$ cat config.mk
export PLATFORM = asap7
export DESIGN_NAME = zmod_adc_spi
export DESIGN_NICKNAME = d
export VERILOG_FILES = /design/src/rtl/zmod_adc_spi_pkg.sv /design/src/rtl/zmod_adc_spi_tick.sv /design/src/rtl/zmod_adc_spi.sv
export SDC_FILE = /design/constraint.sdc
export NUM_CORES = 1
export LEC_CHECK = 0
export BUFFER_PORTS_ARGS = -buffer_cell BUFx2_ASAP7_75t_R
export CAP_MARGIN = 20
export CORE_MARGIN = 1
export CORE_UTILIZATION = 41
export CORNER = BC
export DETAILED_ROUTE_END_ITERATION = 10
export PLACE_DENSITY = 0.63
export SLEW_MARGIN = 20
export SYNTH_ARGS = -nofsm -noshare
export SYNTH_HDL_FRONTEND = slang
export SYNTH_SLANG_ARGS = --single-unit
$ cat constraint.sdc
# times in ps, capacitances in fF
create_clock -name aclk -period 200 [get_ports aclk]
set_clock_uncertainty 10 [all_clocks]
set_input_delay 30 -clock aclk [delete_from_list [all_inputs] [get_ports aclk]]
set_output_delay 30 -clock aclk [all_outputs]
set_load 2 [all_outputs]
$ cat src/rtl/zmod_adc_spi_pkg.sv
// Shared types and constants for the AD9648 3-wire SPI configuration controller.
// The frame builder forces W1W0 to 00 so every transfer is a single-byte access.
package zmod_adc_spi_pkg;

    typedef enum logic [1:0] {
        IDLE  = 2'd0,
        SHIFT = 2'd1,
        HOLD  = 2'd2,
        GAP   = 2'd3
    } state_t;

    localparam int FRAME_BITS = 24;
    localparam int INSTR_BITS = 16;
    localparam int DATA_BITS  = 8;
    localparam int RW_BIT     = 23;
    localparam int ADDR_MSB   = 20;
    localparam int ADDR_LSB   = 8;

    function automatic logic [FRAME_BITS-1:0] build_frame(
        input logic                     rd,
        input logic [ADDR_MSB-ADDR_LSB:0] addr,
        input logic [DATA_BITS-1:0]     data
    );
        logic [DATA_BITS-1:0] payload;
        if (rd) begin
            payload = {DATA_BITS{1'b0}};
        end else begin
            payload = data;
        end
        return {rd, 2'b00, addr, payload};
    endfunction

endpackage

$ cat src/rtl/zmod_adc_spi_tick.sv
// SPI phase timer: emits a one-cycle strobe at the end of every CLK_DIV-cycle phase.
// Cleared to a full phase whenever a new frame starts or the block is reset.
module zmod_adc_spi_tick #(
    parameter int unsigned CLK_DIV = 4
) (
    input  logic clk_i,
    input  logic clr_i,
    input  logic en_i,
    output logic tick_o
);

    localparam logic [7:0] RELOAD = 8'(CLK_DIV - 32'd1);

    logic [7:0] cnt_q;
    logic [7:0] cnt_d;

    // next phase count
    always_comb begin
        cnt_d = cnt_q;
        if (clr_i) begin
            cnt_d = RELOAD;
        end else if (en_i) begin
            if (cnt_q == 8'd0) begin
                cnt_d = RELOAD;
            end else begin
                cnt_d = cnt_q - 8'd1;
            end
        end else begin
            cnt_d = cnt_q;
        end
    end

    // phase counter register
    always_ff @(posedge clk_i) begin
        cnt_q <= cnt_d;
    end

    assign tick_o = en_i && (cnt_q == 8'd0);

endmodule

$ cat src/rtl/zmod_adc_spi.sv
// AXI4-Stream to 3-wire SPI bridge for AD9648 register access.
// Reads release sdio for the data byte and return the captured byte on m_axis.
module zmod_adc_spi
    import zmod_adc_spi_pkg::*;
#(
    parameter int unsigned CLK_DIV = 4
) (
    input  logic        aclk,
    input  logic        areset,
    input  logic [23:0] s_axis_tdata,
    input  logic        s_axis_tvalid,
    output logic        s_axis_tready,
    output logic [7:0]  m_axis_tdata,
    output logic        m_axis_tvalid,
    input  logic        m_axis_tready,
    output logic        spi_sclk,
    output logic        spi_cs_n,
    output logic        spi_sdio_o,
    output logic        spi_sdio_t,
    input  logic        spi_sdio_i
);

    localparam logic [4:0] LAST_BIT   = 5'(FRAME_BITS - 1);
    localparam logic [4:0] LAST_INSTR = 5'(INSTR_BITS - 1);
    localparam logic [4:0] FIRST_DATA = 5'(INSTR_BITS);

    state_t                  state_q, state_d;
    logic [FRAME_BITS-1:0]   shreg_q, shreg_d;
    logic [4:0]              bit_q, bit_d;
    logic                    sclk_q, sclk_d;
    logic                    cs_n_q, cs_n_d;
    logic                    sdio_t_q, sdio_t_d;
    logic                    rd_q, rd_d;
    logic [DATA_BITS-1:0]    rx_q, rx_d;
    logic [DATA_BITS-1:0]    mdata_q, mdata_d;
    logic                    mvalid_q, mvalid_d;
    logic                    accept_s;
    logic                    tick_s;
    logic                    unused_s;

    assign unused_s      = ^s_axis_tdata[22:21];
    assign s_axis_tready = (state_q == IDLE) && !mvalid_q && !areset;
    assign accept_s      = s_axis_tvalid && s_axis_tready;

    zmod_adc_spi_tick #(
        .CLK_DIV (CLK_DIV)
    ) u_tick (
        .clk_i  (aclk),
        .clr_i  (areset || accept_s),
        .en_i   (state_q != IDLE),
        .tick_o (tick_s)
    );

    // frame sequencing, shifting, capture and result hand-off
    always_comb begin
        state_d  = state_q;
        shreg_d  = shreg_q;
        bit_d    = bit_q;
        sclk_d   = sclk_q;
        cs_n_d   = cs_n_q;
        sdio_t_d = sdio_t_q;
        rd_d     = rd_q;
        rx_d     = rx_q;
        mdata_d  = mdata_q;
        mvalid_d = mvalid_q;
        if (mvalid_q && m_axis_tready) begin
            mvalid_d = 1'b0;
        end else begin
            mvalid_d = mvalid_q;
        end
        case (state_q)
            IDLE: begin
                if (accept_s) begin
                    state_d  = SHIFT;
                    shreg_d  = build_frame(s_axis_tdata[RW_BIT],
                                           s_axis_tdata[ADDR_MSB:ADDR_LSB],
                                           s_axis_tdata[DATA_BITS-1:0]);
                    bit_d    = 5'd0;
                    sclk_d   = 1'b0;
                    cs_n_d   = 1'b0;
                    sdio_t_d = 1'b0;
                    rd_d     = s_axis_tdata[RW_BIT];
                    rx_d     = {DATA_BITS{1'b0}};
                end else begin
                    state_d = IDLE;
                end
            end
            SHIFT: begin
                if (tick_s) begin
                    if (!sclk_q) begin
                        sclk_d = 1'b1;
                        if (rd_q && (bit_q >= FIRST_DATA)) begin
                            rx_d = {rx_q[DATA_BITS-2:0], spi_sdio_i};
                        end else begin
                            rx_d = rx_q;
                        end
                    end else begin
                        sclk_d  = 1'b0;
                        shreg_d = {shreg_q[FRAME_BITS-2:0], 1'b0};
                        if (bit_q == LAST_BIT) begin
                            state_d = HOLD;
                        end else begin
                            bit_d = bit_q + 5'd1;
                            // the ADC takes over sdio from the first data bit onward
                            if (rd_q && (bit_q == LAST_INSTR)) begin
                                sdio_t_d = 1'b1;
                            end else begin
                                sdio_t_d = sdio_t_q;
                            end
                        end
                    end
                end else begin
                    state_d = SHIFT;
                end
            end
            HOLD: begin
                if (tick_s) begin
                    state_d = GAP;
                    cs_n_d  = 1'b1;
                    if (rd_q) begin
                        mvalid_d = 1'b1;
                        mdata_d  = rx_q;
                    end else begin
                        mdata_d = mdata_q;
                    end
                end else begin
                    state_d = HOLD;
                end
            end
            GAP: begin
                if (tick_s) begin
                    state_d  = IDLE;
                    sdio_t_d = 1'b1;
                end else begin
                    state_d = GAP;
                end
            end
            default: begin
                state_d = IDLE;
            end
        endcase
    end

    // state and output registers
    always_ff @(posedge aclk) begin
        if (areset) begin
            state_q  <= IDLE;
            shreg_q  <= {FRAME_BITS{1'b0}};
            bit_q    <= 5'd0;
            sclk_q   <= 1'b0;
            cs_n_q   <= 1'b1;
            sdio_t_q <= 1'b1;
            rd_q     <= 1'b0;
            rx_q     <= {DATA_BITS{1'b0}};
            mdata_q  <= {DATA_BITS{1'b0}};
            mvalid_q <= 1'b0;
        end else begin
            state_q  <= state_d;
            shreg_q  <= shreg_d;
            bit_q    <= bit_d;
            sclk_q   <= sclk_d;
            cs_n_q   <= cs_n_d;
            sdio_t_q <= sdio_t_d;
            rd_q     <= rd_d;
            rx_q     <= rx_d;
            mdata_q  <= mdata_d;
            mvalid_q <= mvalid_d;
        end
    end

    assign spi_sclk      = sclk_q;
    assign spi_cs_n      = cs_n_q;
    assign spi_sdio_o    = shreg_q[FRAME_BITS-1];
    assign spi_sdio_t    = sdio_t_q;
    assign m_axis_tdata  = mdata_q;
    assign m_axis_tvalid = mvalid_q;

endmodule
; ---- Yosys cells after proc, flatten, opt, wreduce, memory -nomap -nowiden
; Cells that the tools add are included.
; Widths: inputs -> output; s select.
[classes]
n_addsub = 2
eq_ne = 16
reduce_logical = 25
mux = 38
magnitude_cmp = 1
[op_table]
columns = op, n
row1 = $mux 24, 3
row2 = $mux 8, 6
row3 = $pmux 24 s2, 1
row4 = $mux 5, 4
row5 = $ne 2x2->1 const B, 9
row6 = $pmux 8 s2, 1
row7 = $mux 1, 14
row8 = $pmux 5 s2, 1
row9 = $reduce_and 5->1, 2
row10 = $reduce_and 3->1, 3
row11 = $logic_not 8->1, 1
row12 = $mux 2, 4
row13 = $pmux 2 s4, 1
row14 = $sub 8x1->8 const B, 1
row15 = $logic_and 1x1->1, 7
row16 = $reduce_and 7->1, 1
row17 = $ne 3x3->1 const B, 2
row18 = $reduce_bool 2->1, 3
row19 = $add 5x1->5 const B, 1
row20 = $eq 5x4->1 const B, 1
row21 = $eq 5x5->1 const B, 1
row22 = $ge 5x5->1 const B, 1
row23 = $eq 2x2->1 const B, 2
row24 = $pmux 1 s2, 2
row25 = other kinds (8), 10
[word_totals]
word_cells = 93
out_inout_bits = 14
regBits = 60
input_bits = 29

; ---- Depth between registers and ports, before layout
; Gate-level depths: netlist of the first run.
[depth]
word_depth = 7
depth_mapped = 7
depth_no_buf = 5

; ---- Hierarchy
; A second synthesis of the first run with hierarchy kept.
[hier_totals]
hier_cells = 316
hier_area_um2 = 43.259
[by_module_without_submodules]
columns = mod, area_per_inst_um2, cells_per_inst, seq_area_each_um2, instances
row1 = zmod_adc_spi, 37.777, 282, 15.163, 1
row2 = zmod_adc_spi_tick, 5.482, 34, 2.333, 1

; ---- Least setup slack after synthesis of the first run
; No wires, ideal clock.
[synth_timing]
path_kind = reg-to-reg
from = register u_tick.cnt_q[6]
to = register rx_q[5]
n_path_buf = 1
t_required_ps = 174.9
t_arrival_ps = 195.3
slack_ps = -20.3
path_stages_with_launch = 7
setup_time_ps = 15.1
synth_period_minus_slack_ps = 220.3
path_cell_list = DFFHQNx1 > AND5x2 > AO211x2 > AND4x2 > BUFx6f > AND3x1 > OA21x2
[synth_via]
elab_chain_len = 4
[synth_rtl]
columns = element, line_no
row1 = from (decl), zmod_adc_spi_tick.sv:14  ; logic [7:0] cnt_q;
row2 = from (signal assigned), zmod_adc_spi_tick.sv:35  ; cnt_q <= cnt_d;
row3 = $logic_not 8->1, zmod_adc_spi_tick.sv:38  ; assign tick_o = en_i && (cnt_q == 8'd0);
row4 = $logic_and 1x1->1, zmod_adc_spi_tick.sv:38
row5 = $ne 2x2->1 (no line), --
row6 = $reduce_and 5->1 (no line), --
row7 = to (signal assigned), zmod_adc_spi.sv:154  ; rx_q <= {DATA_BITS{1'b0}};
row8 = to (signal assigned), zmod_adc_spi.sv:165  ; rx_q <= rx_d;
row9 = to (decl), zmod_adc_spi.sv:34  ; logic [DATA_BITS-1:0] rx_q, rx_d;
; No other way between the ends.
; A chain may end at the register's enable or synchronous reset.

; ---- Worst setup path after layout of the first run
[layout_timing]
from = register u_tick.cnt_q[7]
to = register mdata_q[7], in the netlist m_axis_tdata[7]
[layout_via]
elab_chain_len = 3
[layout_rtl]
columns = element, line_no
row1 = $logic_not 8->1, zmod_adc_spi_tick.sv:38
row2 = $logic_and 1x1->1, zmod_adc_spi_tick.sv:38
row3 = $reduce_and 3->1 (no line), --
row4 = to (signal assigned), zmod_adc_spi.sv:155  ; mdata_q <= {DATA_BITS{1'b0}};
row5 = to (signal assigned), zmod_adc_spi.sv:166  ; mdata_q <= mdata_d;
row6 = to (decl), zmod_adc_spi.sv:35  ; logic [DATA_BITS-1:0] mdata_q, mdata_d;
; No other way between the ends.

==> flow_summary.toml, run 1 <==
[status]
status = "complete, but fails checks"
violations = "negative setup slack"

[detailed_routing]
drt_iter0_markers = 62
vias = 3143
wirelength_um = 801
drc = 0
viasPerCell = 6.51
dr.pass1.iters = 4
drtAntennaViolNets = 0
wl_per_cell_um = 1.66

[placed_design]
dp_cells = 460
dpl_worst_slack_ps = -0.837
io_buffers = 40
gp_congestion = 0.531
dp_hpwl_um = 557

[finish]
drive_above_1_share_pct = 42.8
utilization_pct = 50.8
multi_input_area_sq_um = 24.0
area_growth_pct = 19.9
instances_no_fill = 483
final-seq-area_sq_um = 17.5
fill_cells = 569
final_nets = 431
diodes = 0

[pwr]
power.density_nw_per_um2 = 19300
p_leak_nw = 34.6
vdd_ir_drop_max_v = 0.00668

[cts]
numClockSinks = 60
cts_tree = "built"
clk_latency_ps = 45
clockRootBuffer = "BUFx2"
cts_buffers = 9
clock_path_buffers = 2
htreeDepth = 3
path_clk_slew_ps = 25

[synthesis]
ys_ff_latch = 60
yosys.area.top_type = "DFFHQNx1"
syn_inst = 334
synthFlopType = "DFFHQNx1"
synth_seq_area_share_pct = 38.4
ys_top_cells_by_count = "60 x DFFHQNx1, 42 x INVx1, 36 x OA211x2, 31 x NAND2x1, 22 x AOI211x1"
netlist_area_sq_um = 45.5
syn_nets = 363
synth_most_common_cell = "DFFHQNx1"
synth_top_area_share_pct = 38.4
synthTopCellsByArea = "DFFHQNx1 38%, OA211x2 9.2%, AOI211x1 8.5%, NAND2x1 6.0%, INVx1 4.0%"
async_flop_share_pct = 0
syn_area_per_cell_sq_um = 0.136
ys_types = 34
ys_warn_count = 1

[timing]
min_period_over_period_pct = 101
tightest_slew_ps = 101
post-route-min-period_ps = 202
setup_ws_ps = -2.40
hold_viol = 0
relSlewSlack_pct = 68.4
rsz0062_at_grt = "true"
setup_viol = 5
fmax_mhz = 4940
drv_slew = 0

[worst_setup_path]
cp.arrival_ps = 230
critPathRequiredTime_ps = 227
cp-start-kind = "register"
criticalPathCategory = "reg -> reg"
cp_max_fo = 17
crit_path_end_kind = "register"

[global_route]
grt_pass1_vias = 3019
grt-ovfl-total = 0
grt_pass1_wl_um = 1330
grt_util_all_layers_pct = 6.56
grt_max_degree = 35

[floorplan]
die_area_sq_um = 157
core_sq_um = 107
start_util_pct = 42.3
die_height_um = 12.5
dieWidth_um = 12.5
ios = 43
rows = 38

[min_path]
hp-class = "in -> reg"

[run]
maxCapViolations = 0
## kinds of logic after synthesis
group | count (synthesis) | synth area share [%]
XOR/XNOR | 3 | 1.06
buffers and inverters | 66 | 9.04
flip-flops | 60 | 38.4
AND/OR/NAND/NOR | 106 | 22.0
AO/OA/AOI/OAI | 99 | 29.4
## final cells by class
cell class	instances	share of cell area (%)
multi-input combinational	208	43.9
sequential	60	32.1
timing repair buffer	80	13.0
tap	76	4.06
inverter	43	3.47
clock buffer	15	3.42
clock inverter	1	0.134
## flip-flops by register name (all words and copies together), names as in the netlist, 2 cells and up
signal        count
state_q           2
m_axis_tdata      8
bit_q             5
u_tick.cnt_q      8
rx_q              8
shreg_q          24
## final timing paths
| kind | from | end | slack (ps) | cells past startpoint |
|---|---|---|---|---|
| setup / recovery | u_tick.cnt_q[7] | m_axis_tdata[7] | -2 | 7 |
| hold / removal | s_axis_tdata[8] | shreg_q[8] | 3 | 4 |
| setup reg to reg | u_tick.cnt_q[7] | m_axis_tdata[7] | -2 | 7 |
| hold reg to reg | shreg_q[20] | shreg_q[20] | 30 | 1 |
## critical path: stages, from the launching register on
cell and delay [ps]:
DFFHQNx1 43, AND5x2 33, BUFx6f 15, NAND2x2 10, OR4x1 28, BUFx6f 17, NAND2x1 11, OA211x2 20
## power breakdown
| part | internal [W] | total (W) | switching (W) |
|---|---|---|---|
| clock network | 0.000225 | 0.000396 | 0.000171 |
| registers | 0.000480 | 0.000493 | 0.0000138 |
| logic | 0.0000823 | 0.000166 | 0.0000839 |
## stage by stage
| stage | area [sq um] | total power, W | TNS (ps) | hold WS (ps) |
|---|---|---|---|---|
| final | 54.6 | 0.00106 | -4.57 | 3.23 |
| after floorplan | 45.6 | 0.000636 | -161 | 28.2 |
| after global routing | 54.6 | 0.00109 | -26.7 | 0.640 |
| after CTS | 53.9 | 0.00106 | 0 | 1.53 |
| after global placement | 51.8 | 0.000670 | -1.12 | 29.4 |
| after detailed placement | 51.8 | 0.000671 | -4.68 | 29.3 |
## routing by layer
metal  routed length (um)  vias to the layer above  global-route usage, %
M2                    340                     1655                   15.3
M7                      0                        -                      0
M3                    368                      153                   12.4
M6                      0                        0                      0
M5                     23                        0                   1.97
M1                      -                     1306                      -
M4                     68                       29                   2.53
## layout by cell type (no fill, tap or decap), drive strengths merged, types with 3 or more instances in the layout
master / netlist / layout
BUF: 23 / 95
AND3: 19 / 19
DFFHQN: 60 / 60
AND4: 4 / 4
AO31: 6 / 6
AOI211: 22 / 22
OA21: 14 / 14
XNOR2: 3 / 3
OR3: 15 / 15
AND2: 8 / 8
NOR2: 14 / 14
OR4: 8 / 8
AOI21: 11 / 11
NAND2: 32 / 32
OR2: 3 / 3
AO21: 6 / 6
OA211: 36 / 36
INV: 43 / 44
## timing repair
item                       CTS  global route
setup endpoints to repair    0            34
hold buffers                 3             0
setup buffers                0             4
gates resized for setup      0             5
hold endpoints to repair     3             0
Note: power is estimated with default switching activity, not from simulation.
==> inputs of run 2 (changes only) <==
- BUFFER_PORTS_ARGS: -buffer_cell BUFx2_ASAP7_75t_R -> default
- DONT_BUFFER_PORTS: default -> 1
- PLACE_DENSITY: 0.63 -> 0.59
- SLEW_MARGIN: 20 -> 15
==> run 2 against run 1 <==
Compared with the run above: sequential share of layout area is 0.39 points lower; die area stayed put; the flow still finishes with violations (negative setup slack); cell count is 3.3% higher; critical endpoint is now bit_q[2]; first-iteration DRC count stayed put; worst setup slack worse by 2.9 ps; largest cell class unchanged; sequential power hardly changed; global-route usage is 0.092 points higher.
==> flow_summary.toml, run 2 (same netlist as run 1, synthesis figures left out) <==
[status]
status = "complete, but fails checks"
violations = "negative setup slack"

[floorplan]
dieWidth_um = 12.5
ios = 43
die_area_sq_um = 157
rows = 38
core_sq_um = 107
die_height_um = 12.5
start_util_pct = 42.3

[pwr]
p_leak_nw = 35.2
power.density_nw_per_um2 = 17100
vdd_ir_drop_max_v = 0.00705
power.total_w = 0.000947

[finish]
largest_reg_flops = 24
area_growth_pct = 21.4
drive_above_1_share_pct = 44.9
regMostFlops = "shreg_q"
fill_cells = 519
fin_area_sq_um = 55.2
multi_input_area_sq_um = 23.9
diodes = 0
final_nets = 448
final_common_cell = "DFFHQNx1"
layout_common_cells = "60 x DFFHQNx1, 57 x BUFx2, 42 x INVx1, 39 x BUFx3, 36 x OA211x2"
final-seq-area_sq_um = 17.5
instances_no_fill = 499

[detailed_routing]
vias = 3262
dr.pass1.iters = 4
viasPerCell = 6.54
wl_per_cell_um = 1.73
wirelength_um = 863
drc = 0
drt_iter0_markers = 62
dr_wl_m4_um = 69
top_layer = "M5"
drtAntennaViolNets = 0
m3_length_um = 400
wl_m2_um = 364

[global_route]
grt_util_all_layers_pct = 6.65
grt-ovfl-total = 0
grt_max_degree = 37
grt_pass1_vias = 2997
grt_pass1_wl_um = 1320

[worst_setup_path]
cp_max_fo = 6
crit_top_cell = "OR4x1"
crit_path_end_kind = "register"
cp_cell_sequence = "AND5x2 -> BUFx6f -> NAND2x2 -> OR4x1 -> OR4x1 -> AOI21x1"
slowest_delay_ps = 43
cp-start-kind = "register"
critPathRequiredTime_ps = 222
slowest_stage = "DFFHQNx1"
criticalPathCategory = "reg -> reg"
cp.arrival_ps = 227

[timing]
drv_slew = 0
rsz0062_at_grt = "true"
post-route-min-period_ps = 205
hold_viol = 0
setup_viol = 42
setup_ws_ps = -5.32
tightest_slew_ps = 133
fmax_mhz = 4870
relSlewSlack_pct = 58.5
min_period_over_period_pct = 103
hold_slack_ps = 3.86

[min_path]
hp-class = "in -> reg"

[placed_design]
dp_cells = 425
dp_hpwl_um = 541
io_buffers = 0
placed_area_sq_um = 49.2
gp_congestion = 0.528

[cts]
cts_tree = "built"
path_clk_slew_ps = 23
clockRootBuffer = "BUFx2"
htreeDepth = 3
cts_buffers = 9
numClockSinks = 60
clock_path_buffers = 2
clk_latency_ps = 46

[run]
maxCapViolations = 0
-- run 2: cell types whose count changed in the layout (fill, tap and decap cells not counted), sizes merged --
cell / previous run / this run
BUF: 95 / 111
-- run 2: report_power, final --
| part | leakage, nW | internal, W | switching (W) | total, W |
|---|---|---|---|---|
| combinational | 24.7 | 0.0000934 | 0.0000876 | 0.000181 |
| sequential | 9.70 | 0.000480 | 0.0000138 | 0.000494 |
| clock | 0.788 | 0.000110 | 0.000162 | 0.000272 |
-- run 2: cell type report --
| type | count | area share, % |
|---|---|---|
| well taps | 76 | 4.01 |
| clock inverters | 1 | 0.132 |
| repair buffers | 97 | 15.4 |
| clock buffers | 14 | 2.08 |
| multi-input cells | 208 | 43.3 |
| flip-flops and latches | 60 | 31.7 |
| inverters | 43 | 3.43 |
-- run 2: metrics by stage --
stage               setup slack (ps)  util (%)  TNS [ps]
finish                         -5.32      51.4      -133
global route                   -8.98      51.4      -276
CTS                            -2.48      47.9     -26.3
detailed placement             -4.64      45.8     -72.2
floorplan                      -16.9         -      -161
global placement               -4.16      45.8     -60.3
-- run 2: path summary, 6_finish.rpt --
check	startpoint	endpoint	slack, ps	cells past startpoint
setup reg to reg	u_tick.cnt_q[5]	bit_q[2]	-5	6
setup / recovery	u_tick.cnt_q[5]	bit_q[2]	-5	6
hold reg to reg	shreg_q[10]	shreg_q[10]	29	1
hold / removal	s_axis_tdata[23]	rd_q	4	2
-- run 2: worst max-delay path, delay by kind of cell, from the launching register on --
kind                   cells  cell delay (ps)
AO/OA/AOI/OAI              1                9
buffers and inverters      1               15
AND/OR/NAND/NOR            4              112
flip-flops                 1               43
-- run 2: metal layers --
layer	GRT usage [%]	vias to the layer above
M7	0	-
M6	0	0
M5	2.02	0
M4	3.57	32
M3	12.2	132
M2	15.0	1759
M1	-	1339
-- run 2: repair_timing --
action                                 in CTS  in global routing
pin swaps                                   1                 22
gates resized for setup                     0                 14
hold buffers                               11                 35
setup endpoints to repair                  17                 43
endpoints found under the hold margin      36                 31
cloned                                      0                  3
setup buffers                               2                  8
==> inputs of run 3 (changes only) <==
- clock period: 200 -> 180 ps (I/O delays scaled with it)
==> run 3 against run 2 <==
Compared with the run above: the flow finishes with violations (negative hold slack, negative setup slack); largest cell class unchanged; fmax increased by 3.2%; non-clock buffer count decreased by 20; combinational power increased by 8%; sequential power increased by 11%; core utilization increased by 1.4 points; first-iteration DRC count increased by 21%; sequential share of layout area decreased by 0.83 points; cell area increased by 2.8%; via count decreased by 3.9%; die area unchanged; count of clock-buffer cells in the layout increased by 1; register-to-register slack got worse by 14 ps; highest routed layer unchanged.
==> flow_summary.toml, run 3 (same netlist as run 1, synthesis figures left out) <==
[cts]
clockRootBuffer = "BUFx2"
htreeDepth = 3
clock_path_buffers = 2
clk_latency_ps = 46
path_clk_slew_ps = 24
ctsHoldBuffers = 8
cts_buffers = 9
numClockSinks = 60
cts_tree = "built"

[finish]
area_growth_pct = 24.8
utilization_pct = 52.8
final_common_cell = "DFFHQNx1"
layout_common_cells = "59 x DFFHQNx1, 49 x BUFx3, 40 x INVx1, 36 x OA211x2, 29 x NAND2x1"
final_nets = 430
drive_above_1_share_pct = 45.1
largest_reg_flops = 24
diodes = 0
regMostFlops = "shreg_q"
fill_cells = 556

[global_route]
grt_util_all_layers_pct = 7.14
grt_use_m3_pct = 13.0
grtUsagem2_pct = 16.7
grt_max_degree = 37
grt_use_m4_pct = 3.05
grt_pass1_vias = 3049
grt_pass1_wl_um = 1410
busiest_layer = "M2"
grt-ovfl-total = 0

[floorplan]
start_util_pct = 42.3
dieWidth_um = 12.5
die_height_um = 12.5
ios = 43
die_area_sq_um = 157
rows = 38
core_sq_um = 107

[worst_setup_path]
criticalPathCategory = "reg -> reg"
critPathRequiredTime_ps = 208
cp-start-kind = "register"
crit_path_end_kind = "register"
cp.arrival_ps = 227
cp_max_fo = 17
reg2regPathDepth = 7

[timing]
fmax_mhz = 5030
post-route-min-period_ps = 199
relSlewSlack_pct = 86.1
rsz0062_at_grt = "true"
tns_ps = -720
min_period_over_period_pct = 111
setup_viol = 55
hold_viol = 32
hold_slack_ps = -34.5
setup_ws_ps = -19.0
tightest_slew_ps = 44.5
drv_slew = 0

[pwr]
power.total_w = 0.00128
p_sw_w = 0.000313
p_clk_share_pct = 42.0
pwr-share-seq_pct = 42.7
swShare_pct = 24.4
pwr-share-comb_pct = 15.2
p_leak_nw = 39.1
internal_power_w = 0.000969
vdd_ir_drop_max_v = 0.00774
power.density_nw_per_um2 = 22600

[run]
maxCapViolations = 0

[detailed_routing]
drt_iter0_markers = 75
drc = 0
wl_per_cell_um = 1.79
viasPerCell = 6.50
vias = 3135
dr.pass1.iters = 4
wirelength_um = 861
drtAntennaViolNets = 0

[placed_design]
dpl_worst_slack_ps = -21.1
io_buffers = 0
gp_congestion = 0.539
dp_hpwl_um = 586

[min_path]
hp-class = "in -> reg"
min_path_cells = 1

[status]
status = "complete, but fails checks"
violations = "negative hold slack, negative setup slack"
[run 3: path summary, 6_finish.rpt]
check / end / slack, ps / startpoint
min reg2reg: shreg_q[19] / 30 / shreg_q[19]
max reg2reg: m_axis_tdata[2] / -19 / u_tick.cnt_q[5]
max: m_axis_tdata[2] / -19 / u_tick.cnt_q[5]
min: shreg_q[19] / -35 / areset
[run 3: routing by layer]
layer	up-vias	wire length, um
M1	1308	-
M2	1663	355
M3	140	399
M4	24	77
M5	0	28
M6	0	0
M7	-	0
[run 3: cell type report]
class / instances / area, sq um / share of cell area (%)
clock buffers: 15 / 2.32 / 4.08
repair buffers: 77 / 7.86 / 13.8
inverters: 43 / 1.92 / 3.39
well taps: 76 / 2.22 / 3.90
multi-input cells: 210 / 24.8 / 43.7
clock inverters: 1 / 0.117 / 0.205
flip-flops and latches: 60 / 17.5 / 30.8
[run 3: critical path, stage by stage (launching register included)]
cell      delay [ps]
DFFHQNx1          43
AND5x2            33
BUFx6f            15
NAND2x2            9
OR4x1             28
BUFx6f            18
NAND2x1           10
OA211x2           20
[run 3: what timing repair did]
| action | CTS | global route |
|---|---|---|
| pin swaps | 22 | 30 |
| setup buffers | 9 | 3 |
| gates resized for setup | 26 | 12 |
| setup endpoints to repair | 56 | 58 |
| endpoints found under the hold margin | 36 | 33 |
| cloned | 3 | 1 |
[run 3: power groups by stage]
stage	logic [W]	clock network, W	registers, W
finish	0.000195	0.000538	0.000548
global route	0.000204	0.000561	0.000549
CTS	0.000190	0.000543	0.000548
detailed placement	0.000165	0	0.000568
global placement	0.000165	0	0.000568
floorplan	0.000143	0	0.000567
[run 3: per-stage QoR]
stage / instances / cell area, sq um
2_1_floorplan: 334 / 45.8
3_3_place_gp: 444 / 51.0
3_5_place_dp: 444 / 51.0
4_1_cts: 479 / 56.0
5_1_grt: 482 / 56.8
6_report: 482 / 56.8
